This run uses the ASAP7 PDK with modified .lib files. The gates' delay, capacitance and power values were changed, so the results differ from those of the original ASAP7. The other PDK files (.lef, .gds, wire RC) are unchanged.

===== src/rtl/uart_tx_arbiter_if.sv =====
// Handshake bundle between the requesters, UartTX and uart_tx_arbiter.
// The arbiter uses the slave modport; the requester/TX side uses master.
interface uart_tx_arbiter_if #(
  parameter int NREQ = 4
);
  logic [NREQ-1:0]   reqIN;
  logic [8*NREQ-1:0] dataIN;
  logic [NREQ-1:0]   grantOUT;
  logic [NREQ-1:0]   ackOUT;
  logic [7:0]        txDataOUT;
  logic              txSendOUT;
  logic              txNBusyIN;
  logic              busyOUT;
  logic              errOUT;

  modport slave (
    input  reqIN, dataIN, txNBusyIN,
    output grantOUT, ackOUT, txDataOUT, txSendOUT, busyOUT, errOUT
  );

  modport master (
    output reqIN, dataIN, txNBusyIN,
    input  grantOUT, ackOUT, txDataOUT, txSendOUT, busyOUT, errOUT
  );
endinterface


===== src/rtl/uart_tx_arbiter.sv =====
// Round-robin arbiter sharing one UartTX between NREQ byte producers.
// Optional per-phase watchdog is enabled by defining UART_ARB_TIMEOUT_EN.
module uart_tx_arbiter #(
  parameter int NREQ    = 4,
  parameter int TIMEOUT = 64
) (
  input  logic             baudClkX2,
  input  logic             resetIN,
  uart_tx_arbiter_if.slave bus
);
  localparam int PW = $clog2(NREQ);

  typedef enum logic [1:0] {IDLE, SEND, DONE, RELEASE} state_e;

  if (NREQ < 2 || NREQ > 8 || TIMEOUT < 1 || TIMEOUT > 256) begin : g_bad_cfg
    $error("uart_tx_arbiter: NREQ must be 2..8 and TIMEOUT 1..256");
  end

  state_e          state_q, state_d;
  logic [NREQ-1:0] grant_q, grant_d;
  logic [NREQ-1:0] ack_q, ack_d;
  logic [7:0]      data_q, data_d;
  logic            send_q, send_d;
  logic            busy_q, busy_d;
  logic            err_q, err_d;
  logic [PW-1:0]   ptr_q, ptr_d;
  logic [PW-1:0]   owner_q, owner_d;

  logic [PW-1:0]   pick;
  logic            found;
  logic [PW-1:0]   next_ptr;
  logic            timeout_hit;

  // Search starts at ptr and wraps, so the last owner is considered last.
  always_comb begin
    int idx;
    idx   = 0;
    pick  = ptr_q;
    found = 1'b0;
    for (int k = 0; k < NREQ; k++) begin
      idx = int'(ptr_q) + k;
      if (idx >= NREQ) idx = idx - NREQ;
      if (!found && bus.reqIN[idx]) begin
        found = 1'b1;
        pick  = idx[PW-1:0];
      end
    end
  end

  assign next_ptr = (owner_q == PW'(NREQ - 1)) ? '0 : owner_q + 1'b1;

`ifdef UART_ARB_TIMEOUT_EN
  logic [7:0] cnt_q, cnt_d;

  assign timeout_hit = (cnt_q == 8'(TIMEOUT - 1));

  // Counter restarts on every state change, so SEND and DONE each get a full budget.
  always_comb begin
    cnt_d = '0;
    if ((state_q == SEND || state_q == DONE) && state_d == state_q) cnt_d = cnt_q + 8'd1;
  end

  always_ff @(posedge baudClkX2) begin
    if (resetIN) cnt_q <= '0;
    else         cnt_q <= cnt_d;
  end
`else
  assign timeout_hit = 1'b0;
`endif

  // NOTE: every signal written here gets a default first, so no path leaves one unassigned and infers a latch.
  always_comb begin
    state_d = state_q;
    grant_d = grant_q;
    ack_d   = '0;
    data_d  = data_q;
    send_d  = send_q;
    err_d   = 1'b0;
    ptr_d   = ptr_q;
    owner_d = owner_q;

    case (state_q)
      IDLE: begin
        if (bus.txNBusyIN && found) begin
          grant_d       = '0;
          grant_d[pick] = 1'b1;
          data_d        = bus.dataIN[8*pick +: 8];
          send_d        = 1'b1;
          owner_d       = pick;
          state_d       = SEND;
        end
      end
      SEND: begin
        if (!bus.txNBusyIN) begin
          state_d = DONE;
        end else if (timeout_hit) begin
          send_d  = 1'b0;
          grant_d = '0;
          err_d   = 1'b1;
          ptr_d   = next_ptr;
          state_d = RELEASE;
        end
      end
      DONE: begin
        if (bus.txNBusyIN) begin
          send_d         = 1'b0;
          grant_d        = '0;
          ack_d[owner_q] = 1'b1;
          ptr_d          = next_ptr;
          state_d        = RELEASE;
        end else if (timeout_hit) begin
          send_d  = 1'b0;
          grant_d = '0;
          err_d   = 1'b1;
          ptr_d   = next_ptr;
          state_d = RELEASE;
        end
      end
      RELEASE: state_d = IDLE;
      default: state_d = IDLE;
    endcase

    busy_d = (state_d != IDLE);
  end

  // NOTE: non-blocking assignments make every flop update from pre-edge values, independent of statement order.
  always_ff @(posedge baudClkX2) begin
    if (resetIN) begin
      state_q <= IDLE;
      grant_q <= '0;
      ack_q   <= '0;
      data_q  <= 8'h00;
      send_q  <= 1'b0;
      busy_q  <= 1'b0;
      err_q   <= 1'b0;
      ptr_q   <= '0;
      owner_q <= '0;
    end else begin
      state_q <= state_d;
      grant_q <= grant_d;
      ack_q   <= ack_d;
      data_q  <= data_d;
      send_q  <= send_d;
      busy_q  <= busy_d;
      err_q   <= err_d;
      ptr_q   <= ptr_d;
      owner_q <= owner_d;
    end
  end

  assign bus.grantOUT  = grant_q;
  assign bus.ackOUT    = ack_q;
  assign bus.txDataOUT = data_q;
  assign bus.txSendOUT = send_q;
  assign bus.busyOUT   = busy_q;
  assign bus.errOUT    = err_q;
endmodule


===== src/flat_wrapper.sv =====
// flat-port wrapper written by rule: the top's interface ports become plain ports
module uart_tx_arbiter_flat 
#(
  parameter int NREQ    = 4,
  parameter int TIMEOUT = 64
)
  (baudClkX2, resetIN, bus_reqIN, bus_dataIN, bus_txNBusyIN, bus_grantOUT, bus_ackOUT, bus_txDataOUT, bus_txSendOUT, bus_busyOUT, bus_errOUT);
  uart_tx_arbiter_if #(.NREQ(NREQ)) bus_i ();
  input  logic baudClkX2;
  input  logic resetIN;
  input wire logic [$bits(bus_i.reqIN)-1:0] bus_reqIN;
  input wire logic [$bits(bus_i.dataIN)-1:0] bus_dataIN;
  input wire logic [$bits(bus_i.txNBusyIN)-1:0] bus_txNBusyIN;
  output wire logic [$bits(bus_i.grantOUT)-1:0] bus_grantOUT;
  output wire logic [$bits(bus_i.ackOUT)-1:0] bus_ackOUT;
  output wire logic [$bits(bus_i.txDataOUT)-1:0] bus_txDataOUT;
  output wire logic [$bits(bus_i.txSendOUT)-1:0] bus_txSendOUT;
  output wire logic [$bits(bus_i.busyOUT)-1:0] bus_busyOUT;
  output wire logic [$bits(bus_i.errOUT)-1:0] bus_errOUT;
  assign bus_i.reqIN = bus_reqIN;
  assign bus_i.dataIN = bus_dataIN;
  assign bus_i.txNBusyIN = bus_txNBusyIN;
  assign bus_grantOUT = bus_i.grantOUT;
  assign bus_ackOUT = bus_i.ackOUT;
  assign bus_txDataOUT = bus_i.txDataOUT;
  assign bus_txSendOUT = bus_i.txSendOUT;
  assign bus_busyOUT = bus_i.busyOUT;
  assign bus_errOUT = bus_i.errOUT;
  uart_tx_arbiter #(.NREQ(NREQ), .TIMEOUT(TIMEOUT)) u_core (.baudClkX2(baudClkX2), .resetIN(resetIN), .bus(bus_i));
endmodule

===== config.mk =====
export PLATFORM = asap7
export DESIGN_NAME = uart_tx_arbiter_flat
export DESIGN_NICKNAME = d
export VERILOG_FILES = /design/src/rtl/uart_tx_arbiter_if.sv /design/src/rtl/uart_tx_arbiter.sv /design/src/flat_wrapper.sv
export SDC_FILE = /design/constraint.sdc
export NUM_CORES = 1
export LEC_CHECK = 0
export ABC_AREA = 1
export BC_NLDM_LIB_FILES = /design/modified/asap7sc7p5t_AO_RVT_FF_nldm_211120.lib /design/modified/asap7sc7p5t_INVBUF_RVT_FF_nldm_220122.lib /design/modified/asap7sc7p5t_OA_RVT_FF_nldm_211120.lib /design/modified/asap7sc7p5t_SIMPLE_RVT_FF_nldm_211120.lib /design/modified/asap7sc7p5t_SEQ_RVT_FF_nldm_220123.lib
export BUFFER_PORTS_ARGS = -buffer_cell BUFx3_ASAP7_75t_R
export CAP_MARGIN = 20
export CELL_PAD_IN_SITES_DETAIL_PLACEMENT = 2
export CELL_PAD_IN_SITES_GLOBAL_PLACEMENT = 2
export CORE_MARGIN = 3
export CORE_UTILIZATION = 36
export CORNER = BC
export CTS_CLUSTER_DIAMETER = 25
export CTS_CLUSTER_SIZE = 14
export DETAILED_ROUTE_END_ITERATION = 10
export GPL_TIMING_DRIVEN = 0
export PLACE_DENSITY = 0.95
export SYNTH_ARGS = -nofsm -noshare
export SYNTH_HDL_FRONTEND = slang
export SYNTH_SLANG_ARGS = --single-unit

===== constraint.sdc =====
# times in ps, capacitances in fF
create_clock -name baudClkX2 -period 610 [get_ports baudClkX2]
set_clock_uncertainty 20 [all_clocks]
set_input_delay 30.5 -clock baudClkX2 [delete_from_list [all_inputs] [get_ports baudClkX2]]
set_output_delay 30.5 -clock baudClkX2 [all_outputs]
set_load 0.5 [all_outputs]

===== asap7_excerpts/config.mk =====
# From asap7/config.mk (excerpt)
# A value set with ?= is a default, which the design's own settings replace.
export DONT_USE_CELLS          = *x1p*_ASAP7* *xp*_ASAP7*
export DONT_USE_CELLS          += SDF* ICG*
export MIN_ROUTING_LAYER       ?= M2
export MIN_CLK_ROUTING_LAYER   ?= M4
export MAX_ROUTING_LAYER       ?= M7

===== asap7_excerpts/tech.lef =====
# From asap7/lef/asap7_tech_1x_201209.lef (excerpt)
LAYER M1
  TYPE ROUTING ;
  DIRECTION VERTICAL ;
  PITCH 0.036 ;
  WIDTH 0.018 ;
END M1
LAYER M2
  TYPE ROUTING ;
  DIRECTION HORIZONTAL ;
  WIDTH 0.018 ;
  PITCH 0.045 0.036 ;
END M2
LAYER M3
  TYPE ROUTING ;
  DIRECTION VERTICAL ;
  PITCH 0.036 ;
  WIDTH 0.018 ;
END M3
LAYER M4
  TYPE ROUTING ;
  DIRECTION HORIZONTAL ;
  PITCH 0.048 ;
  WIDTH 0.024 ;
END M4
LAYER M5
  TYPE ROUTING ;
  DIRECTION VERTICAL ;
  PITCH 0.048 ;
  WIDTH 0.024 ;
END M5
LAYER M6
  TYPE ROUTING ;
  DIRECTION HORIZONTAL ;
  PITCH 0.064 ;
  WIDTH 0.032 ;
END M6
LAYER M7
  TYPE ROUTING ;
  DIRECTION VERTICAL ;
  PITCH 0.064 ;
  WIDTH 0.032 ;
  TYPE ROUTING ;
  DIRECTION VERTICAL ;
END M7
# From asap7/lef/asap7sc7p5t_28_R_1x_220121a.lef (excerpt)
SITE asap7sc7p5t
  CLASS CORE ;
  SIZE 0.054 BY 0.270 ;
END asap7sc7p5t

===== asap7_excerpts/setRC.tcl =====
# From asap7/setRC.tcl (excerpt)
# kohm/um and fF/um, for estimates until the routed wires are extracted.
set_layer_rc -layer M2 -resistance 4.62311E-02 -capacitance 1.84542E-01
set_layer_rc -layer M3 -resistance 3.63251E-02 -capacitance 1.53955E-01
set_layer_rc -layer M4 -resistance 2.03083E-02 -capacitance 1.89434E-01
set_layer_rc -layer M5 -resistance 1.93005E-02 -capacitance 1.71593E-01
set_layer_rc -layer M6 -resistance 1.18619E-02 -capacitance 1.76146E-01
set_layer_rc -layer M7 -resistance 1.25311E-02 -capacitance 1.47030E-01
set_wire_rc -signal -resistance 3.23151E-02 -capacitance 1.73323E-01
set_wire_rc -clock -resistance 5.13971E-02 -capacitance 1.44549E-01

===== asap7_excerpts/modified/cells.lib =====
/* modified .lib (not the original values) */
/* Excerpt of the modified library that the flow read. It holds, for a selection of cell families,
   the type with the most instances after synthesis (run 1). Some cells of the worst setup path
   after synthesis (run 1) are included. Delay tables are given for some arcs of that path, cut to
   the rows and columns near its slews and loads. Of an arc's conditions, only those that set its
   delay on the path are kept. The other tables are samples, cut to their first index points. All
   files have the units and conditions of the first. Other cells, attributes and tables are omitted.
   */
/* /design/modified/asap7sc7p5t_AO_RVT_FF_nldm_211120.lib (modified) */
library (asap7sc7p5t_AO_RVT_FF_nldm_211120) {
  delay_model : table_lookup;
  capacitive_load_unit (1,ff);
  leakage_power_unit : "1pW";
  time_unit : "1ps";
  voltage_unit : "1V";
  input_threshold_pct_fall : 50;
  input_threshold_pct_rise : 50;
  nom_voltage : 0.77;
  output_threshold_pct_fall : 50;
  output_threshold_pct_rise : 50;
  slew_lower_threshold_pct_fall : 10;
  slew_lower_threshold_pct_rise : 10;
  slew_upper_threshold_pct_fall : 90;
  slew_upper_threshold_pct_rise : 90;
  lu_table_template (delay_template_7x7_x1) {
    variable_1 : input_net_transition;
    variable_2 : total_output_net_capacitance;
  }
  cell (AO21x1_ASAP7_75t_R) {
    area : 0.08748;
    leakage_power () {
      value : 53.3098;
    }
    pin (Y) {
      direction : output;
      function : "(A1 * A2) + (B)";
      max_capacitance : 46.08;
      timing () {
        related_pin : "A1";
        timing_sense : positive_unate;
        timing_type : combinational;
        cell_rise (delay_template_7x7_x1) {
          index_1 ("5, 10");
          index_2 ("0.72, 1.44, 2.88");
          values ( \
            "22.273, 26.3818, 33.7415", \
            "23.8589, 27.9745, 35.3243" \
          );
        }
      }
    }
    pin (A1) {
      direction : input;
      capacitance : 0.607608;
      rise_capacitance : 0.607608;
      fall_capacitance : 0.599365;
    }
    pin (A2) {
      direction : input;
      capacitance : 0.62149;
      rise_capacitance : 0.62149;
      fall_capacitance : 0.621321;
    }
    pin (B) {
      direction : input;
      capacitance : 0.621774;
      rise_capacitance : 0.614282;
      fall_capacitance : 0.621774;
    }
  }
}
/* /design/modified/asap7sc7p5t_INVBUF_RVT_FF_nldm_220122.lib (modified) */
library (asap7sc7p5t_INVBUF_RVT_FF_nldm_211120) {
  lu_table_template (delay_template_7x7_x1) {
    variable_1 : input_net_transition;
    variable_2 : total_output_net_capacitance;
  }
  cell (BUFx12f_ASAP7_75t_R) {
    area : 0.26244;
    pin (Y) {
      direction : output;
      function : "A";
      max_capacitance : 368.64;
      timing () {
        related_pin : "A";
        timing_sense : positive_unate;
        timing_type : combinational;
        cell_rise (delay_template_7x7_x1) {
          index_1 ("20, 40");
          index_2 ("5.76, 11.52");
          values ( \
            "18.145, 20.3032", \
            "22.0665, 24.2606" \
          );
        }
      }
    }
    pin (A) {
      direction : input;
      capacitance : 2.00335;
      rise_capacitance : 2.00335;
      fall_capacitance : 1.99962;
    }
  }
  cell (BUFx2_ASAP7_75t_R) {
    area : 0.0729;
    leakage_power () {
      value : 75.6714;
    }
    pin (Y) {
      direction : output;
      function : "A";
      max_capacitance : 92.16;
    }
    pin (A) {
      direction : input;
      capacitance : 0.444322;
      rise_capacitance : 0.444322;
      fall_capacitance : 0.444064;
    }
  }
  cell (INVx1_ASAP7_75t_R) {
    area : 0.04374;
    leakage_power () {
      value : 25.4406;
    }
    pin (Y) {
      direction : output;
      function : "!A";
      max_capacitance : 46.08;
    }
    pin (A) {
      direction : input;
      capacitance : 0.581159;
      rise_capacitance : 0.581126;
      fall_capacitance : 0.581159;
    }
  }
  cell (INVx2_ASAP7_75t_R) {
    area : 0.05832;
    pin (Y) {
      direction : output;
      function : "!A";
      max_capacitance : 92.16;
      timing () {
        related_pin : "A";
        timing_sense : negative_unate;
        timing_type : combinational;
        cell_rise (delay_template_7x7_x1) {
          index_1 ("10, 20");
          index_2 ("1.44, 2.88");
          values ( \
            "9.98115, 13.5615", \
            "13.1317, 17.908" \
          );
        }
      }
    }
    pin (A) {
      direction : input;
      capacitance : 1.12238;
      rise_capacitance : 1.12157;
      fall_capacitance : 1.12238;
    }
  }
}
/* /design/modified/asap7sc7p5t_OA_RVT_FF_nldm_211120.lib (modified) */
library (asap7sc7p5t_OA_RVT_FF_nldm_211120) {
  lu_table_template (delay_template_7x7_x1) {
    variable_1 : input_net_transition;
    variable_2 : total_output_net_capacitance;
  }
  cell (OAI21x1_ASAP7_75t_R) {
    area : 0.11664;
    leakage_power () {
      value : 76.0069;
    }
    pin (Y) {
      direction : output;
      function : "(!A1 * !A2) + (!B)";
      max_capacitance : 46.08;
      timing () {
        related_pin : "B";
        timing_sense : negative_unate;
        timing_type : combinational;
        when : "(!A1 * A2)";
        cell_fall (delay_template_7x7_x1) {
          index_1 ("20, 40");
          index_2 ("1.44, 2.88, 5.76");
          values ( \
            "19.2518, 24.9828, 34.747", \
            "24.2823, 31.7456, 43.9835" \
          );
        }
      }
    }
    pin (A1) {
      direction : input;
      capacitance : 0.954192;
      rise_capacitance : 0.954192;
      fall_capacitance : 0.943188;
    }
    pin (A2) {
      direction : input;
      capacitance : 0.830768;
      rise_capacitance : 0.82976;
      fall_capacitance : 0.830768;
    }
    pin (B) {
      direction : input;
      capacitance : 1.06175;
      rise_capacitance : 1.06127;
      fall_capacitance : 1.06175;
    }
  }
}
/* /design/modified/asap7sc7p5t_SIMPLE_RVT_FF_nldm_211120.lib (modified) */
library (asap7sc7p5t_SIMPLE_RVT_FF_nldm_250407) {
  lu_table_template (delay_template_7x7) {
    variable_1 : input_net_transition;
    variable_2 : total_output_net_capacitance;
  }
  power_lut_template (power_template_7x7) {
    variable_1 : input_transition_time;
    variable_2 : total_output_net_capacitance;
  }
  cell (AND2x2_ASAP7_75t_R) {
    area : 0.08748;
    cell_leakage_power : 56.6615;
    leakage_power () {
      value : 56.6615;
    }
    pin (Y) {
      direction : output;
      function : "(A * B)";
      max_capacitance : 92.16;
    }
    pin (A) {
      direction : input;
      capacitance : 0.401524;
      rise_capacitance : 0.401524;
      fall_capacitance : 0.393508;
    }
    pin (B) {
      direction : input;
      capacitance : 0.409678;
      rise_capacitance : 0.409059;
      fall_capacitance : 0.409678;
    }
  }
  cell (AND3x1_ASAP7_75t_R) {
    area : 0.08748;
    pin (Y) {
      direction : output;
      function : "(A * B * C)";
      max_capacitance : 46.08;
      timing () {
        related_pin : "C";
        timing_sense : positive_unate;
        timing_type : combinational;
        cell_rise (delay_template_7x7) {
          index_1 ("10, 20, 40");
          index_2 ("0.72, 1.44, 2.88");
          values ( \
            "24.7476, 28.362, 34.5539", \
            "26.4136, 30.0401, 36.2487", \
            "28.8143, 32.5421, 38.8562" \
          );
        }
      }
    }
    pin (A) {
      direction : input;
      capacitance : 0.463859;
      rise_capacitance : 0.46322;
      fall_capacitance : 0.463859;
    }
    pin (B) {
      direction : input;
      capacitance : 0.434837;
      rise_capacitance : 0.434837;
      fall_capacitance : 0.426906;
    }
    pin (C) {
      direction : input;
      capacitance : 0.458246;
      rise_capacitance : 0.458246;
      fall_capacitance : 0.449769;
    }
  }
  cell (NAND2x1_ASAP7_75t_R) {
    area : 0.08748;
    cell_leakage_power : 63.5298;
    leakage_power () {
      value : 63.5298;
    }
    pin (Y) {
      direction : output;
      function : "(!A) + (!B)";
      max_capacitance : 46.08;
      internal_power () {
        related_pin : "B";
        rise_power (power_template_7x7) {
          index_1 ("5, 10, 20");
          index_2 ("0.72, 1.44, 2.88");
          values ( \
            "0.212373, 0.232193, 0.250327", \
            "0.193697, 0.210893, 0.230893", \
            "0.187094, 0.197381, 0.211182" \
          );
        }
      }
    }
    pin (A) {
      direction : input;
      capacitance : 0.895553;
      rise_capacitance : 0.895553;
      fall_capacitance : 0.867607;
    }
    pin (B) {
      direction : input;
      capacitance : 0.896856;
      rise_capacitance : 0.89552;
      fall_capacitance : 0.896856;
    }
  }
  cell (NAND3x1_ASAP7_75t_R) {
    area : 0.16038;
    pin (Y) {
      direction : output;
      function : "(!A) + (!B) + (!C)";
      max_capacitance : 46.08;
      timing () {
        related_pin : "C";
        timing_sense : negative_unate;
        timing_type : combinational;
        cell_rise (delay_template_7x7) {
          index_1 ("40, 80");
          index_2 ("2.88, 5.76, 11.52");
          values ( \
            "41.3518, 53.0042, 75.1307", \
            "56.0457, 71.0222, 95.5351" \
          );
        }
      }
    }
    pin (A) {
      direction : input;
      capacitance : 1.17916;
      rise_capacitance : 1.1755;
      fall_capacitance : 1.17916;
    }
    pin (B) {
      direction : input;
      capacitance : 1.14703;
      rise_capacitance : 1.14703;
      fall_capacitance : 1.10978;
    }
    pin (C) {
      direction : input;
      capacitance : 1.10673;
      rise_capacitance : 1.10673;
      fall_capacitance : 1.06548;
    }
  }
  cell (NOR2x1_ASAP7_75t_R) {
    area : 0.08748;
    cell_leakage_power : 32.5698;
    leakage_power () {
      value : 32.5698;
    }
    pin (Y) {
      direction : output;
      function : "(!A * !B)";
      max_capacitance : 46.08;
      timing () {
        related_pin : "A";
        timing_sense : negative_unate;
        timing_type : combinational;
        cell_fall (delay_template_7x7) {
          index_1 ("5, 10, 20");
          index_2 ("0.72, 1.44, 2.88");
          values ( \
            "10.8678, 13.6514, 19.0233", \
            "13.2204, 16.0315, 21.4353", \
            "16.7989, 20.3624, 26.3389" \
          );
        }
      }
      internal_power () {
        related_pin : "B";
        rise_power (power_template_7x7) {
          index_1 ("5, 10");
          index_2 ("0.72, 1.44, 2.88");
          values ( \
            "0.355494, 0.363709, 0.370317", \
            "0.34636, 0.353173, 0.362152" \
          );
        }
      }
    }
    pin (A) {
      direction : input;
      capacitance : 0.806186;
      rise_capacitance : 0.779035;
      fall_capacitance : 0.806186;
    }
    pin (B) {
      direction : input;
      capacitance : 0.817101;
      rise_capacitance : 0.817101;
      fall_capacitance : 0.81565;
    }
  }
  cell (TIELOx1_ASAP7_75t_R) {
    area : 0.04374;
    cell_leakage_power : 1.01739;
    leakage_power () {
      value : 1.01739;
    }
    pin (L) {
      direction : output;
      function : "0";
    }
  }
  cell (XNOR2x2_ASAP7_75t_R) {
    area : 0.16038;
    cell_leakage_power : 98.7936;
    leakage_power () {
      value : 98.7936;
    }
    pin (Y) {
      direction : output;
      function : "(A * B) + (!A * !B)";
      max_capacitance : 92.16;
      timing () {
        related_pin : "A";
        timing_sense : non_unate;
        timing_type : combinational;
        cell_rise (delay_template_7x7) {
          index_1 ("5, 10");
          index_2 ("1.44, 2.88, 5.76");
          values ( \
            "42.5074, 47.1555, 55.5007", \
            "44.8759, 49.5352, 57.8719" \
          );
        }
      }
    }
    pin (A) {
      direction : input;
      capacitance : 0.735923;
      rise_capacitance : 0.731564;
      fall_capacitance : 0.735923;
    }
    pin (B) {
      direction : input;
      capacitance : 0.689751;
      rise_capacitance : 0.689751;
      fall_capacitance : 0.624388;
    }
  }
}
/* /design/modified/asap7sc7p5t_SEQ_RVT_FF_nldm_220123.lib (modified) */
library (asap7sc7p5t_SEQ_RVT_FF_nldm_220123) {
  lu_table_template (delay_template_7x7) {
    variable_1 : input_net_transition;
    variable_2 : total_output_net_capacitance;
  }
  power_lut_template (passive_power_template_7x1) {
    variable_1 : input_transition_time;
  }
  cell (DFFHQNx1_ASAP7_75t_R) {
    area : 0.2916;
    leakage_power () {
      value : 189.879;
    }
    pin (QN) {
      direction : output;
      function : "IQN";
      max_capacitance : 46.08;
      timing () {
        related_pin : "CLK";
        timing_sense : non_unate;
        timing_type : rising_edge;
        cell_rise (delay_template_7x7) {
          index_1 ("5, 10, 20");
          index_2 ("0.72, 1.44, 2.88");
          values ( \
            "63.7968, 70.0929, 80.3872", \
            "66.7695, 72.9905, 83.2965", \
            "71.6153, 77.9153, 88.2076" \
          );
        }
      }
    }
    pin (CLK) {
      direction : input;
      capacitance : 0.443708;
      rise_capacitance : 0.439832;
      fall_capacitance : 0.443708;
      internal_power () {
        when : "(!D * !QN)";
        fall_power (passive_power_template_7x1) {
          index_1 ("5, 10");
          values ( \
            "0.416065, 0.412706" \
          );
        }
      }
    }
    pin (D) {
      direction : input;
      capacitance : 0.528147;
      rise_capacitance : 0.528147;
      fall_capacitance : 0.526368;
    }
    ff (IQN,IQNN) {
      clocked_on : "CLK";
      next_state : "!D";
    }
  }
}

# results with the modified .lib
==> Word-level counts from Yosys, hierarchy flattened <==
Cells that the tools add are included.
{ "op_classes": {"n_shift": 1, "bitwise": 2, "addsub": 8, "muxes": 40, "mul": 0, "magnitude_cmp": 12, "eq_ne": 6, "n_div": 0, "n_reduce_logical": 16} }
{ "ops": {"columns": ["op", "n"], "rows": [
  ["32-bit by 4-bit < comparator with 1-bit output, second input constant", 4],
  ["32-bit 2-to-1 mux", 4],
  ["32-bit by 4-bit >= comparator with 1-bit output, second input constant", 3],
  ["32-bit by 4-bit subtractor with 32-bit output, second input constant", 3],
  ["32-bit by 6-bit indexed part select with 8-bit output", 1],
  ["2-bit 2-to-1 mux", 9],
  ["1-bit 2-to-1 mux", 16],
  ["1-bit binary-select mux with 2-bit select", 4],
  ["4-bit 2-to-1 mux", 2],
  ["2-bit one-hot mux with 4 select lines", 1],
  ["4-bit one-hot mux with 2 select lines", 1],
  ["2-bit by 2-bit adder with 3-bit output, second input constant", 2],
  ["2-bit == test, second input constant", 3],
  ["1-bit logical AND", 6],
  ["2-bit by 3-bit < comparator with 1-bit output, second input constant", 2],
  ["1-bit demux with 2-bit select", 2],
  ["2-bit by 1-bit >= comparator with 1-bit output, second input constant", 2],
  ["2-bit AND reduction", 2],
  ["2-bit nonzero test", 2],
  ["2-bit by 3-bit subtractor with 4-bit output, second input constant", 1],
  ["2-bit by 1-bit adder with 3-bit output, second input constant", 1],
  ["2-bit by 3-bit >= comparator with 1-bit output, second input constant", 1],
  ["1-bit zero test", 3],
  ["3-bit AND reduction", 1],
  ["other kinds (8)", 9]
]} }
{ "totals": {"ramBits": 0, "romBits": 0, "regBits": 24, "latchBits": 0, "memories": 0, "input_bits": 39} }

==> Longest topological paths before layout <==
Gate-level depths: netlist (run 1).
{ "logic_depth": {"depth_word": 21, "ltp_mapped": 16} }

==> Worst setup path after synthesis (run 1) <==
Ideal clock, no wire load.
{ "synth_timing": {"kind": "reg2reg", "from": "reg u_core.ptr_q[0]", "to": "reg u_core.data_q[5] (netlist: u_core.bus.txDataOUT[5])", "slack_ps": 197.3, "path_stages_with_launch": 14, "required_time_ps": 564.0, "arrival_ps": 366.7, "path_cell_list": "DFFHQNx1 > BUFx12f > NOR2x2 > INVx2 > NAND2x2 > NAND2x1 > OAI21x1 > NAND3x1 > BUFx4f > AND3x1 > NOR2x1 > NOR2x1 > NOR2x1 > NOR2x2"} }
{ "synth_between": {"elab_chain_cells": 17, "elab_cells_between_ends": 44, "classes_between": "add/sub: 7; order compare: 4; shift: 1; mux: 24; reduce/logical: 8"} }
{ "synth_rtl": {"columns": ["item", "line_no", "text"], "rows": [
  ["from (decl)", "uart_tx_arbiter.sv:26", "logic [PW-1:0] ptr_q, ptr_d;"],
  ["from (signal assigned)", "uart_tx_arbiter.sv:146", "ptr_q <= ptr_d;"],
  ["branches (longest 17 deep; another with 32-bit by 4-bit subtractor with 32-bit output)", null, null],
  ["to (signal assigned)", "uart_tx_arbiter.sv:142", "data_q <= data_d;"],
  ["to (decl)", "uart_tx_arbiter.sv:22", "logic [7:0] data_q, data_d;"]
]} }
Parallel ways; which one is timed is not known. The select of a mux whose other input is x is not followed.
A chain may end at the register's enable or synchronous reset.

==> Worst setup path after layout (run 1) <==
{ "layout_timing": {"from": "reg u_core.ptr_q[0]", "to": "reg u_core.data_q[6] (netlist: u_core.bus.txDataOUT[6])"} }
The elaborated chain is that of the path after synthesis.

==> Use of the excerpt's cells after synthesis (run 1) <==
{ "synth_cells_by_type": {"columns": ["cell_type", "n", "area_um2"], "rows": [
  ["INVx1", 47, 2.056],
  ["NAND2x1", 45, 3.937],
  ["NOR2x1", 39, 3.412],
  ["DFFHQNx1", 24, 6.998],
  ["AND2x2", 19, 1.662],
  ["NAND3x1", 17, 2.726],
  ["OAI21x1", 16, 1.866],
  ["AND3x1", 13, 1.137],
  ["AO21x1", 13, 1.137],
  ["BUFx2", 6, 0.437],
  ["BUFx12f", 3, 0.787],
  ["INVx2", 3, 0.175],
  ["XNOR2x2", 1, 0.160],
  ["TIELOx1", 1, 0.044],
  ["types not in the excerpt (12)", 39, 5.468],
  ["total", 286, 32.003]
]} }

==> Worst setup path after synthesis (run 1), arc by arc <==
Ideal clock, no wire load.
{ "synth_path_start": {"kind": "reg2reg", "launch_clk_at_ps": 0.0} }
{ "synth_path_arcs": {"columns": ["cell_type", "arc", "edges", "input_transition_ps", "fanout", "output_load_fF", "arc_delay_ps", "t_out_ps"], "rows": [
  ["DFFHQNx1", "CLK -> QN", "rise -> rise", 0.0, 1, 2.00, 71.2, 71.2],
  ["BUFx12f", "A -> Y", "rise -> rise", 39.2, 9, 10.69, 23.8, 95.0],
  ["NOR2x2", "A -> Y", "rise -> fall", 12.4, 2, 1.93, 15.0, 110.0],
  ["INVx2", "A -> Y", "fall -> rise", 16.3, 1, 1.84, 13.2, 123.2],
  ["NAND2x2", "B -> Y", "rise -> fall", 15.6, 4, 4.58, 16.3, 139.5],
  ["NAND2x1", "B -> Y", "fall -> rise", 22.1, 1, 1.06, 16.9, 156.5],
  ["OAI21x1", "B -> Y", "rise -> fall", 20.0, 4, 4.68, 31.1, 187.5],
  ["NAND3x1", "C -> Y", "fall -> rise", 44.2, 9, 6.44, 57.5, 245.1],
  ["BUFx4f", "A -> Y", "rise -> rise", 76.7, 10, 10.09, 34.4, 279.4],
  ["AND3x1", "C -> Y", "rise -> rise", 22.5, 1, 0.78, 27.0, 306.4],
  ["NOR2x1", "A -> Y", "rise -> fall", 13.6, 1, 0.82, 14.9, 321.3],
  ["NOR2x1", "B -> Y", "fall -> rise", 15.8, 1, 0.78, 13.4, 334.7],
  ["NOR2x1", "A -> Y", "rise -> fall", 17.0, 1, 1.64, 19.9, 354.6],
  ["NOR2x2", "B -> Y", "fall -> rise", 22.7, 1, 0.53, 12.1, 366.7]
]} }
{ "synth_path_end": {"arrival_ps": 366.7, "required_time_ps": 564.0, "slack_ps": 197.3} }

# results with the modified .lib
==> impl_metrics.tcl, run 1 <==
set metrics [dict create \
    wirelength_um 768 \
    antenna_cells 0 \
    end_kind "register" \
    start_util 0.3710 \
    cts_buffers 3 \
    ioPinCount 58 \
    total_power_mw 0.1380 \
    power_leakage_nw 23.21 \
    slew_headroom 0.7199 \
    fin_crit_ps 453.0 \
    crit_top_cell "NAND2x1" \
    fmax_mhz 2208 \
    crit_type "register to register" \
    dieHeight_um 15.43 \
    power.density_nw_per_um2 3523 \
    utilization 0.4540 \
    cts_sinks 24 \
    maxCapViolCount 0 \
    ant_nets 0 \
    setup_viol 0 \
    ir_drop_uv 746.6 \
    grt_usage 0.03891 \
    htree_num_levels 1 \
    fillers 596 \
    yosysUniqueCellTypes 26 \
    crit_path_start_kind "register" \
    hpwl_um 693.8 \
    drt_iter0_drc 14 \
    drive_above_1_share 0.3555 \
    grt_pass1_vias 2425 \
    cp_data_arrival_time_ps 456 \
    fin_setup_tns_ps 0 \
    worstPathMaxFanout 10 \
    syn_area_um2 32.00 \
    rsz0062_at_grt "false" \
    cts_tree "built" \
    path_clk_slew_ps 34 \
    first_pass_iters 4 \
    gr-total-overflow 0 \
    required_ps 613 \
    layout_worst_path_cycle_share 0.7426 \
    insertion_delay_ps 41 \
    wirelength_m2_um 271 \
    grt_first_pass_wirelength_um 1203 \
    dr_wl_m4_um 120 \
    port-buffer-count 55 \
    cts_max_path_buffers 2 \
    nNetsFinal 386 \
    via_per_inst 5.543 \
    worstPathCellList "BUFx12f, BUFx12f, NAND2x1, NAND3x1, NAND2x1, NAND3x1, NAND2x1, NAND2x2, NAND2x2, BUFx12f, NAND2x2, NAND2x1, OAI21x1, NOR2x1, NOR2x2" \
    critPathSlowestCell "DFFHQNx1" \
    dieArea_um2 238.0 \
    worst_pin_slew_ps 89.63 \
    detail_route.wl_per_cell_um 1.855 \
    crit_buf_inv 3 \
    grt_max_degree 15 \
    postSynthCellCount 286 \
    synth-seq-cells 24 \
    area_growth_syn_to_layout_pct 22.37 \
    drv_slew 0 \
    status "completed" \
    hold_violations 0 \
    die_w_um 15.43 \
    synth_warnings 1 \
    postCtsSetupRepairBufs 0 \
    syn_avg_cell_area_um2 0.1119 \
    hold_path_class "primary input to register" \
    cpPeakStageDelay_ps 87 \
    route.vias.total 2295 \
    core_area_um2 86.26 \
    m3WireLength_um 342 \
    synth-seq-area-share 0.2187 \
    syn_nets 325 \
    cts_root_buffer "BUFx2" \
    gp_congestion 0.5164 \
    drc 0 \
    crit_family "simple AND/OR/NAND/NOR gates" \
    rows 34 \
]
[stage by stage]
stage	instance area, µm²	worst slack, ps	cells	hold slack [ps]
after floorplan	32.00	197.3	286	39.66
after global placement	38.80	169.1	409	48.34
after detailed placement	38.80	165.5	409	49.95
after CTS	39.16	157.1	414	7.453
after global routing	39.16	136.3	414	9.193
final	39.16	157.0	414	7.879
[worst min-delay path, stage by stage]
cell and delay (ps):
BUFx3 13, AO21x1 29, AND2x2 23
[timing repair]
action | in CTS | in global routing
hold buffers | 1 | 0
hold endpoints to repair | 2 | 0
gates resized for setup | 0 | 0
[final cells by class]
class	count	area [µm²]	area share
clock inverters	1	0.07290	0.001862
well taps	68	1.983	0.05063
tie cells	1	0.04374	0.001117
multi-input cells	196	20.83	0.5320
flip-flops and latches	24	6.998	0.1787
plain buffers	14	1.779	0.04542
inverters	51	2.347	0.05994
clock buffers	3	0.2187	0.005585
repair buffers	56	4.884	0.1247
[logic make-up after synthesis]
kind of cell | count (synthesis) | synth area share
other | 1 | 0.001367
XOR/XNOR | 1 | 0.005011
AND/OR/NAND/NOR | 158 | 0.5221
flip-flops | 24 | 0.2187
AO/OA/AOI/OAI | 37 | 0.1239
buffers and inverters | 65 | 0.1289
[state kept, by name (all words and copies together), names as in the netlist]
signal                flops
u_core.bus.grantOUT       4
u_core.owner_q            2
u_core.ptr_q              2
u_core.bus.ackOUT         4
u_core.bus.busyOUT        1
u_core.bus.txDataOUT      8
u_core.bus.txSendOUT      1
u_core.state_q            2
[cell usage in the layout (no fill, tap or decap), drive strengths merged]
cell    count
AND2       19
AND3       13
AO21       13
AOI21       4
AOI211      1
BUF        73
DFFHQN     24
INV        52
NAND2      61
NAND3      18
NOR2       44
NOR3        3
OA21        2
OA211       1
OAI21      16
TIELO       1
XNOR2       1
[worst paths after layout]
check | startpoint | endpoint | slack, ps | cells after the start
worst min register to register | u_core.owner_q[1]$_SDFFE_PP0P_ | u_core.bus.ackOUT[1]$_SDFF_PP0_ | 60 | 1
worst max-delay path | u_core.ptr_q[0]$_SDFFE_PP0P_ | u_core.bus.txDataOUT[6]$_SDFFE_PP0P_ | 157 | 15
worst max register to register | u_core.ptr_q[0]$_SDFFE_PP0P_ | u_core.bus.txDataOUT[6]$_SDFFE_PP0P_ | 157 | 15
worst min-delay path | bus_txNBusyIN | u_core.state_q[0]$_SDFF_PP0_ | 8 | 3
[power breakdown]
| part | leakage, nW | internal [mW] | switching, mW |
|---|---|---|---|
| combinational | 18.1 | 0.0294 | 0.0456 |
| clock | 0.152 | 0.00463 | 0.0171 |
| sequential | 4.91 | 0.0384 | 0.00285 |
| total | 23.2 | 0.0724 | 0.0655 |
[Yosys cell counts, drive strengths merged]
master / instances / share of area
NAND2: 61 / 0.20
INV: 51 / 0.073
NOR2: 44 / 0.13
DFFHQN: 24 / 0.22
AND2: 19 / 0.052
NAND3: 18 / 0.094
OAI21: 16 / 0.058
BUF: 14 / 0.056
AND3: 13 / 0.036
AO21: 13 / 0.036
AOI21: 4 / 0.015
NOR3: 3 / 0.015
OA21: 2 / 0.0064
AOI211: 1 / 0.0055
OA211: 1 / 0.0036
TIELO: 1 / 0.0014
XNOR2: 1 / 0.0050
[metal layers]
| metal | part of all wire | GRT usage | vias up |
|---|---|---|---|
| M6 | 0 | 0 | 0 |
| M4 | 0.16 | 0.03330 | 31 |
| M2 | 0.35 | 0.06676 | 1193 |
| M7 | 0 | 0 | - |
| M5 | 0.042 | 0.01445 | 0 |
| M1 | - | - | 982 |
| M3 | 0.45 | 0.07628 | 89 |
No activity file was read; power rests on OpenSTA's default activity.
==> inputs of run 2 (changes only) <==
--- a/config.mk
+++ b/config.mk
@@ -5,20 +5,20 @@
 export SDC_FILE = /design/constraint.sdc
 export NUM_CORES = 1
 export LEC_CHECK = 0
-export ABC_AREA = 1
+export ABC_AREA = 0
 export BC_NLDM_LIB_FILES = /design/modified/asap7sc7p5t_AO_RVT_FF_nldm_211120.lib /design/modified/asap7sc7p5t_INVBUF_RVT_FF_nldm_220122.lib /design/modified/asap7sc7p5t_OA_RVT_FF_nldm_211120.lib /design/modified/asap7sc7p5t_SIMPLE_RVT_FF_nldm_211120.lib /design/modified/asap7sc7p5t_SEQ_RVT_FF_nldm_220123.lib
 export BUFFER_PORTS_ARGS = -buffer_cell BUFx3_ASAP7_75t_R
 export CAP_MARGIN = 20
 export CELL_PAD_IN_SITES_DETAIL_PLACEMENT = 2
 export CELL_PAD_IN_SITES_GLOBAL_PLACEMENT = 2
 export CORE_MARGIN = 3
-export CORE_UTILIZATION = 36
+export CORE_UTILIZATION = 28
 export CORNER = BC
 export CTS_CLUSTER_DIAMETER = 25
 export CTS_CLUSTER_SIZE = 14
 export DETAILED_ROUTE_END_ITERATION = 10
 export GPL_TIMING_DRIVEN = 0
-export PLACE_DENSITY = 0.95
+export PLACE_DENSITY = 0.86
 export SYNTH_ARGS = -nofsm -noshare
 export SYNTH_HDL_FRONTEND = slang
 export SYNTH_SLANG_ARGS = --single-unit
==> constraint.sdc (replaced) <==
# times in ps, capacitances in fF
create_clock -name baudClkX2 -period 410 [get_ports baudClkX2]
set_clock_uncertainty 20 [all_clocks]
set_input_delay 20.5 -clock baudClkX2 [delete_from_list [all_inputs] [get_ports baudClkX2]]
set_output_delay 20.5 -clock baudClkX2 [all_outputs]
set_load 0.5 [all_outputs]
# results with the modified .lib
==> run 2 against run 1 <==
Combinational power is 33% lower. Total power is 2.0% higher. Wire length is 12% lower. Critical path type unchanged. Critical endpoint is now u_core.bus.txDataOUT[3]$_SDFFE_PP0P_. Largest power group is now sequential cells. Highest routed layer unchanged.
==> impl_metrics.tcl, run 2 <==
set metrics [dict create \
    reg2regPathDepth 7 \
    fmax_mhz 2638 \
    ioPinCount 58 \
    dr_wl_m4_um 59 \
    wirelength_m2_um 240 \
    ant_nets 0 \
    area_growth_syn_to_layout_pct 33.13 \
    fin_cells 308 \
    syn_area_um2 21.70 \
    maxCapViolCount 0 \
    status "completed" \
    dieArea_um2 219.1 \
    postSynthCellCount 183 \
    first_pass_iters 4 \
    synthTopCellsByCount "INVx1, DFFHQNx1, BUFx2, OA21x2, AO22x1" \
    total_power_mw 0.1408 \
    cts_sinks 24 \
    fin_setup_tns_ps 0 \
    drc 0 \
    final_common_cell "BUFx3" \
    design_area_um2 28.88 \
    htree_num_levels 1 \
    end_kind "register" \
    required_ps 431 \
    hold_depth 4 \
    utilization 0.3945 \
    cts_resized 0 \
    largest_reg_flops 8 \
    grt_max_degree 15 \
    yosysTopAreaCell "DFFHQNx1" \
    m3WireLength_um 288 \
    cts_buffers 3 \
    gr-total-overflow 0 \
    cts_root_buffer "BUFx2" \
    worstPathMaxFanout 10 \
    syn_avg_cell_area_um2 0.1186 \
    dpl_cell_area_um2 28.23 \
    rows 31 \
    worst_pin_slew_ps 62.40 \
    gp_congestion 0.5351 \
    via_per_inst 6.091 \
    dieHeight_um 14.80 \
    cts_max_path_buffers 2 \
    slew_headroom 0.8050 \
    synthArstFlopShare 0 \
    drv_slew 0 \
    fillers 482 \
    synth-seq-cells 24 \
    synthXorXnorAreaFrac 0.007392 \
    die_w_um 14.80 \
    dp_cells 299 \
    crit_path_start_kind "register" \
    port-buffer-count 54 \
    setup_viol 0 \
    setup_slack_ps 30.94 \
    power.density_nw_per_um2 4875 \
    yosysMostFrequentCell "INVx1" \
    nNetsFinal 286 \
    ys.flop_type "DFFHQNx1" \
    power_leakage_nw 15.51 \
    antenna_cells 0 \
    insertion_delay_ps 41 \
    layout_worst_path_cycle_share 0.9245 \
    yosys.area_share.simple 0.1734 \
    synth-seq-area-share 0.3226 \
    drt_iter0_drc 30 \
    synth_compound_area_frac 0.3495 \
    grt_usage 0.03705 \
    ir_drop_uv 872.5 \
    cts_tree "built" \
    hold_violations 0 \
    drive_above_1_share 0.5122 \
    syn_nets 222 \
    detail_route.wl_per_cell_um 2.195 \
    yosysUniqueCellTypes 26 \
    fin_crit_ps 379.1 \
    synth_comb_area_leader "compound AO/OA/AOI/OAI gates" \
    start_util 0.2963 \
    synth_warnings 1 \
    final_cell_mix "BUFx3, INVx1, BUFx2, DFFHQNx1, OA21x2" \
    rsz0062_at_grt "false" \
    yosysTopAreaCellShare 0.3226 \
    pre_cts_slack_ps 20.67 \
    grt_first_pass_wirelength_um 1016 \
    hold_path_class "primary input to register" \
    crit_type "register to register" \
    synth_fa_ha_area_frac 0 \
    hpwl_um 561 \
    path_clk_slew_ps 32 \
    whs_ps 1.188 \
    wirelength_um 676 \
    grt_pass1_vias 1902 \
    cp_data_arrival_time_ps 400 \
    route.vias.total 1876 \
    synthTopCellsByArea "DFFHQNx1, AO22x1, OA21x2, AO222x2, BUFx2" \
    core_area_um2 73.22 \
]
[run 2: cell types whose count changed in the layout (fill, tap and decap cells not counted), moves of 17 or more]
| cell | delta |
|---|---|
| NAND2x1 | -40 |
| NOR2x1 | -30 |
| INVx1 | -18 |
| AO22x1 | +17 |
| BUFx2 | +17 |
| NAND3x1 | -17 |
| OA21x2 | +17 |
[run 2: layer usage]
layer  global-route usage  part of all wire  up-vias
M2                0.07109              0.36      983
M4                0.01463             0.087       39
M1                      -                 -      760
M6                      0                 0        0
M7                      0                 0        -
M3                0.06596              0.43       94
M5                0.03140              0.13        0
[run 2: where the power goes]
part	switching [mW]	internal (mW)
Combinational	0.0243	0.0257
Sequential	0.00337	0.0544
Clock	0.0261	0.00691
[run 2: cells by family (layout without fill, tap and decap cells)]
| kind of cell | Yosys count | after routing |
|---|---|---|
| buffers and inverters | 53 | 116 |
| and+or+nand+nor | 42 | 42 |
| xor gates and xnor gates | 1 | 1 |
| DFF | 24 | 24 |
| other | 1 | 1 |
| AOI/OAI and AO/OA | 62 | 62 |
[run 2: layout make-up]
class,instances,area (µm²),area share
Buffer,23,1.823,0.06310
Timing Repair Buffer,59,5.088,0.1762
Tap cell,62,1.808,0.06259
Clock buffer,3,0.2187,0.007572
Sequential cell,24,6.998,0.2423
Clock inverter,1,0.07290,0.002524
Multi-Input combinational cell,105,11.50,0.3983
Tie cell,1,0.04374,0.001514
Inverter,30,1.327,0.04594
[run 2: timing repair]
item,CTS,global route
setup buffers,0,0
endpoints found under the setup margin,0,0
endpoints found under the hold margin,4,0
hold buffers,5,0
[run 2: path summary, 6_finish.rpt]
kind                                   from  slack (ps)                              endpoint
max reg2reg    u_core.ptr_q[1]$_SDFFE_PP0P_          31  u_core.bus.txDataOUT[3]$_SDFFE_PP0P_
max            u_core.ptr_q[1]$_SDFFE_PP0P_          31  u_core.bus.txDataOUT[3]$_SDFFE_PP0P_
min                                 resetIN           1   u_core.bus.grantOUT[1]$_SDFFE_PP0P_
min reg2reg  u_core.owner_q[1]$_SDFFE_PP0P_          68       u_core.bus.ackOUT[0]$_SDFF_PP0_
[run 2: worst max-delay path, cell delays in order, from the launching register on]
cell	delay, ps
DFFHQNx1	74
BUFx2	27
INVx2	24
AO32x1	52
AO221x1	53
BUFx3	27
AO22x1	41
AO222x2	60
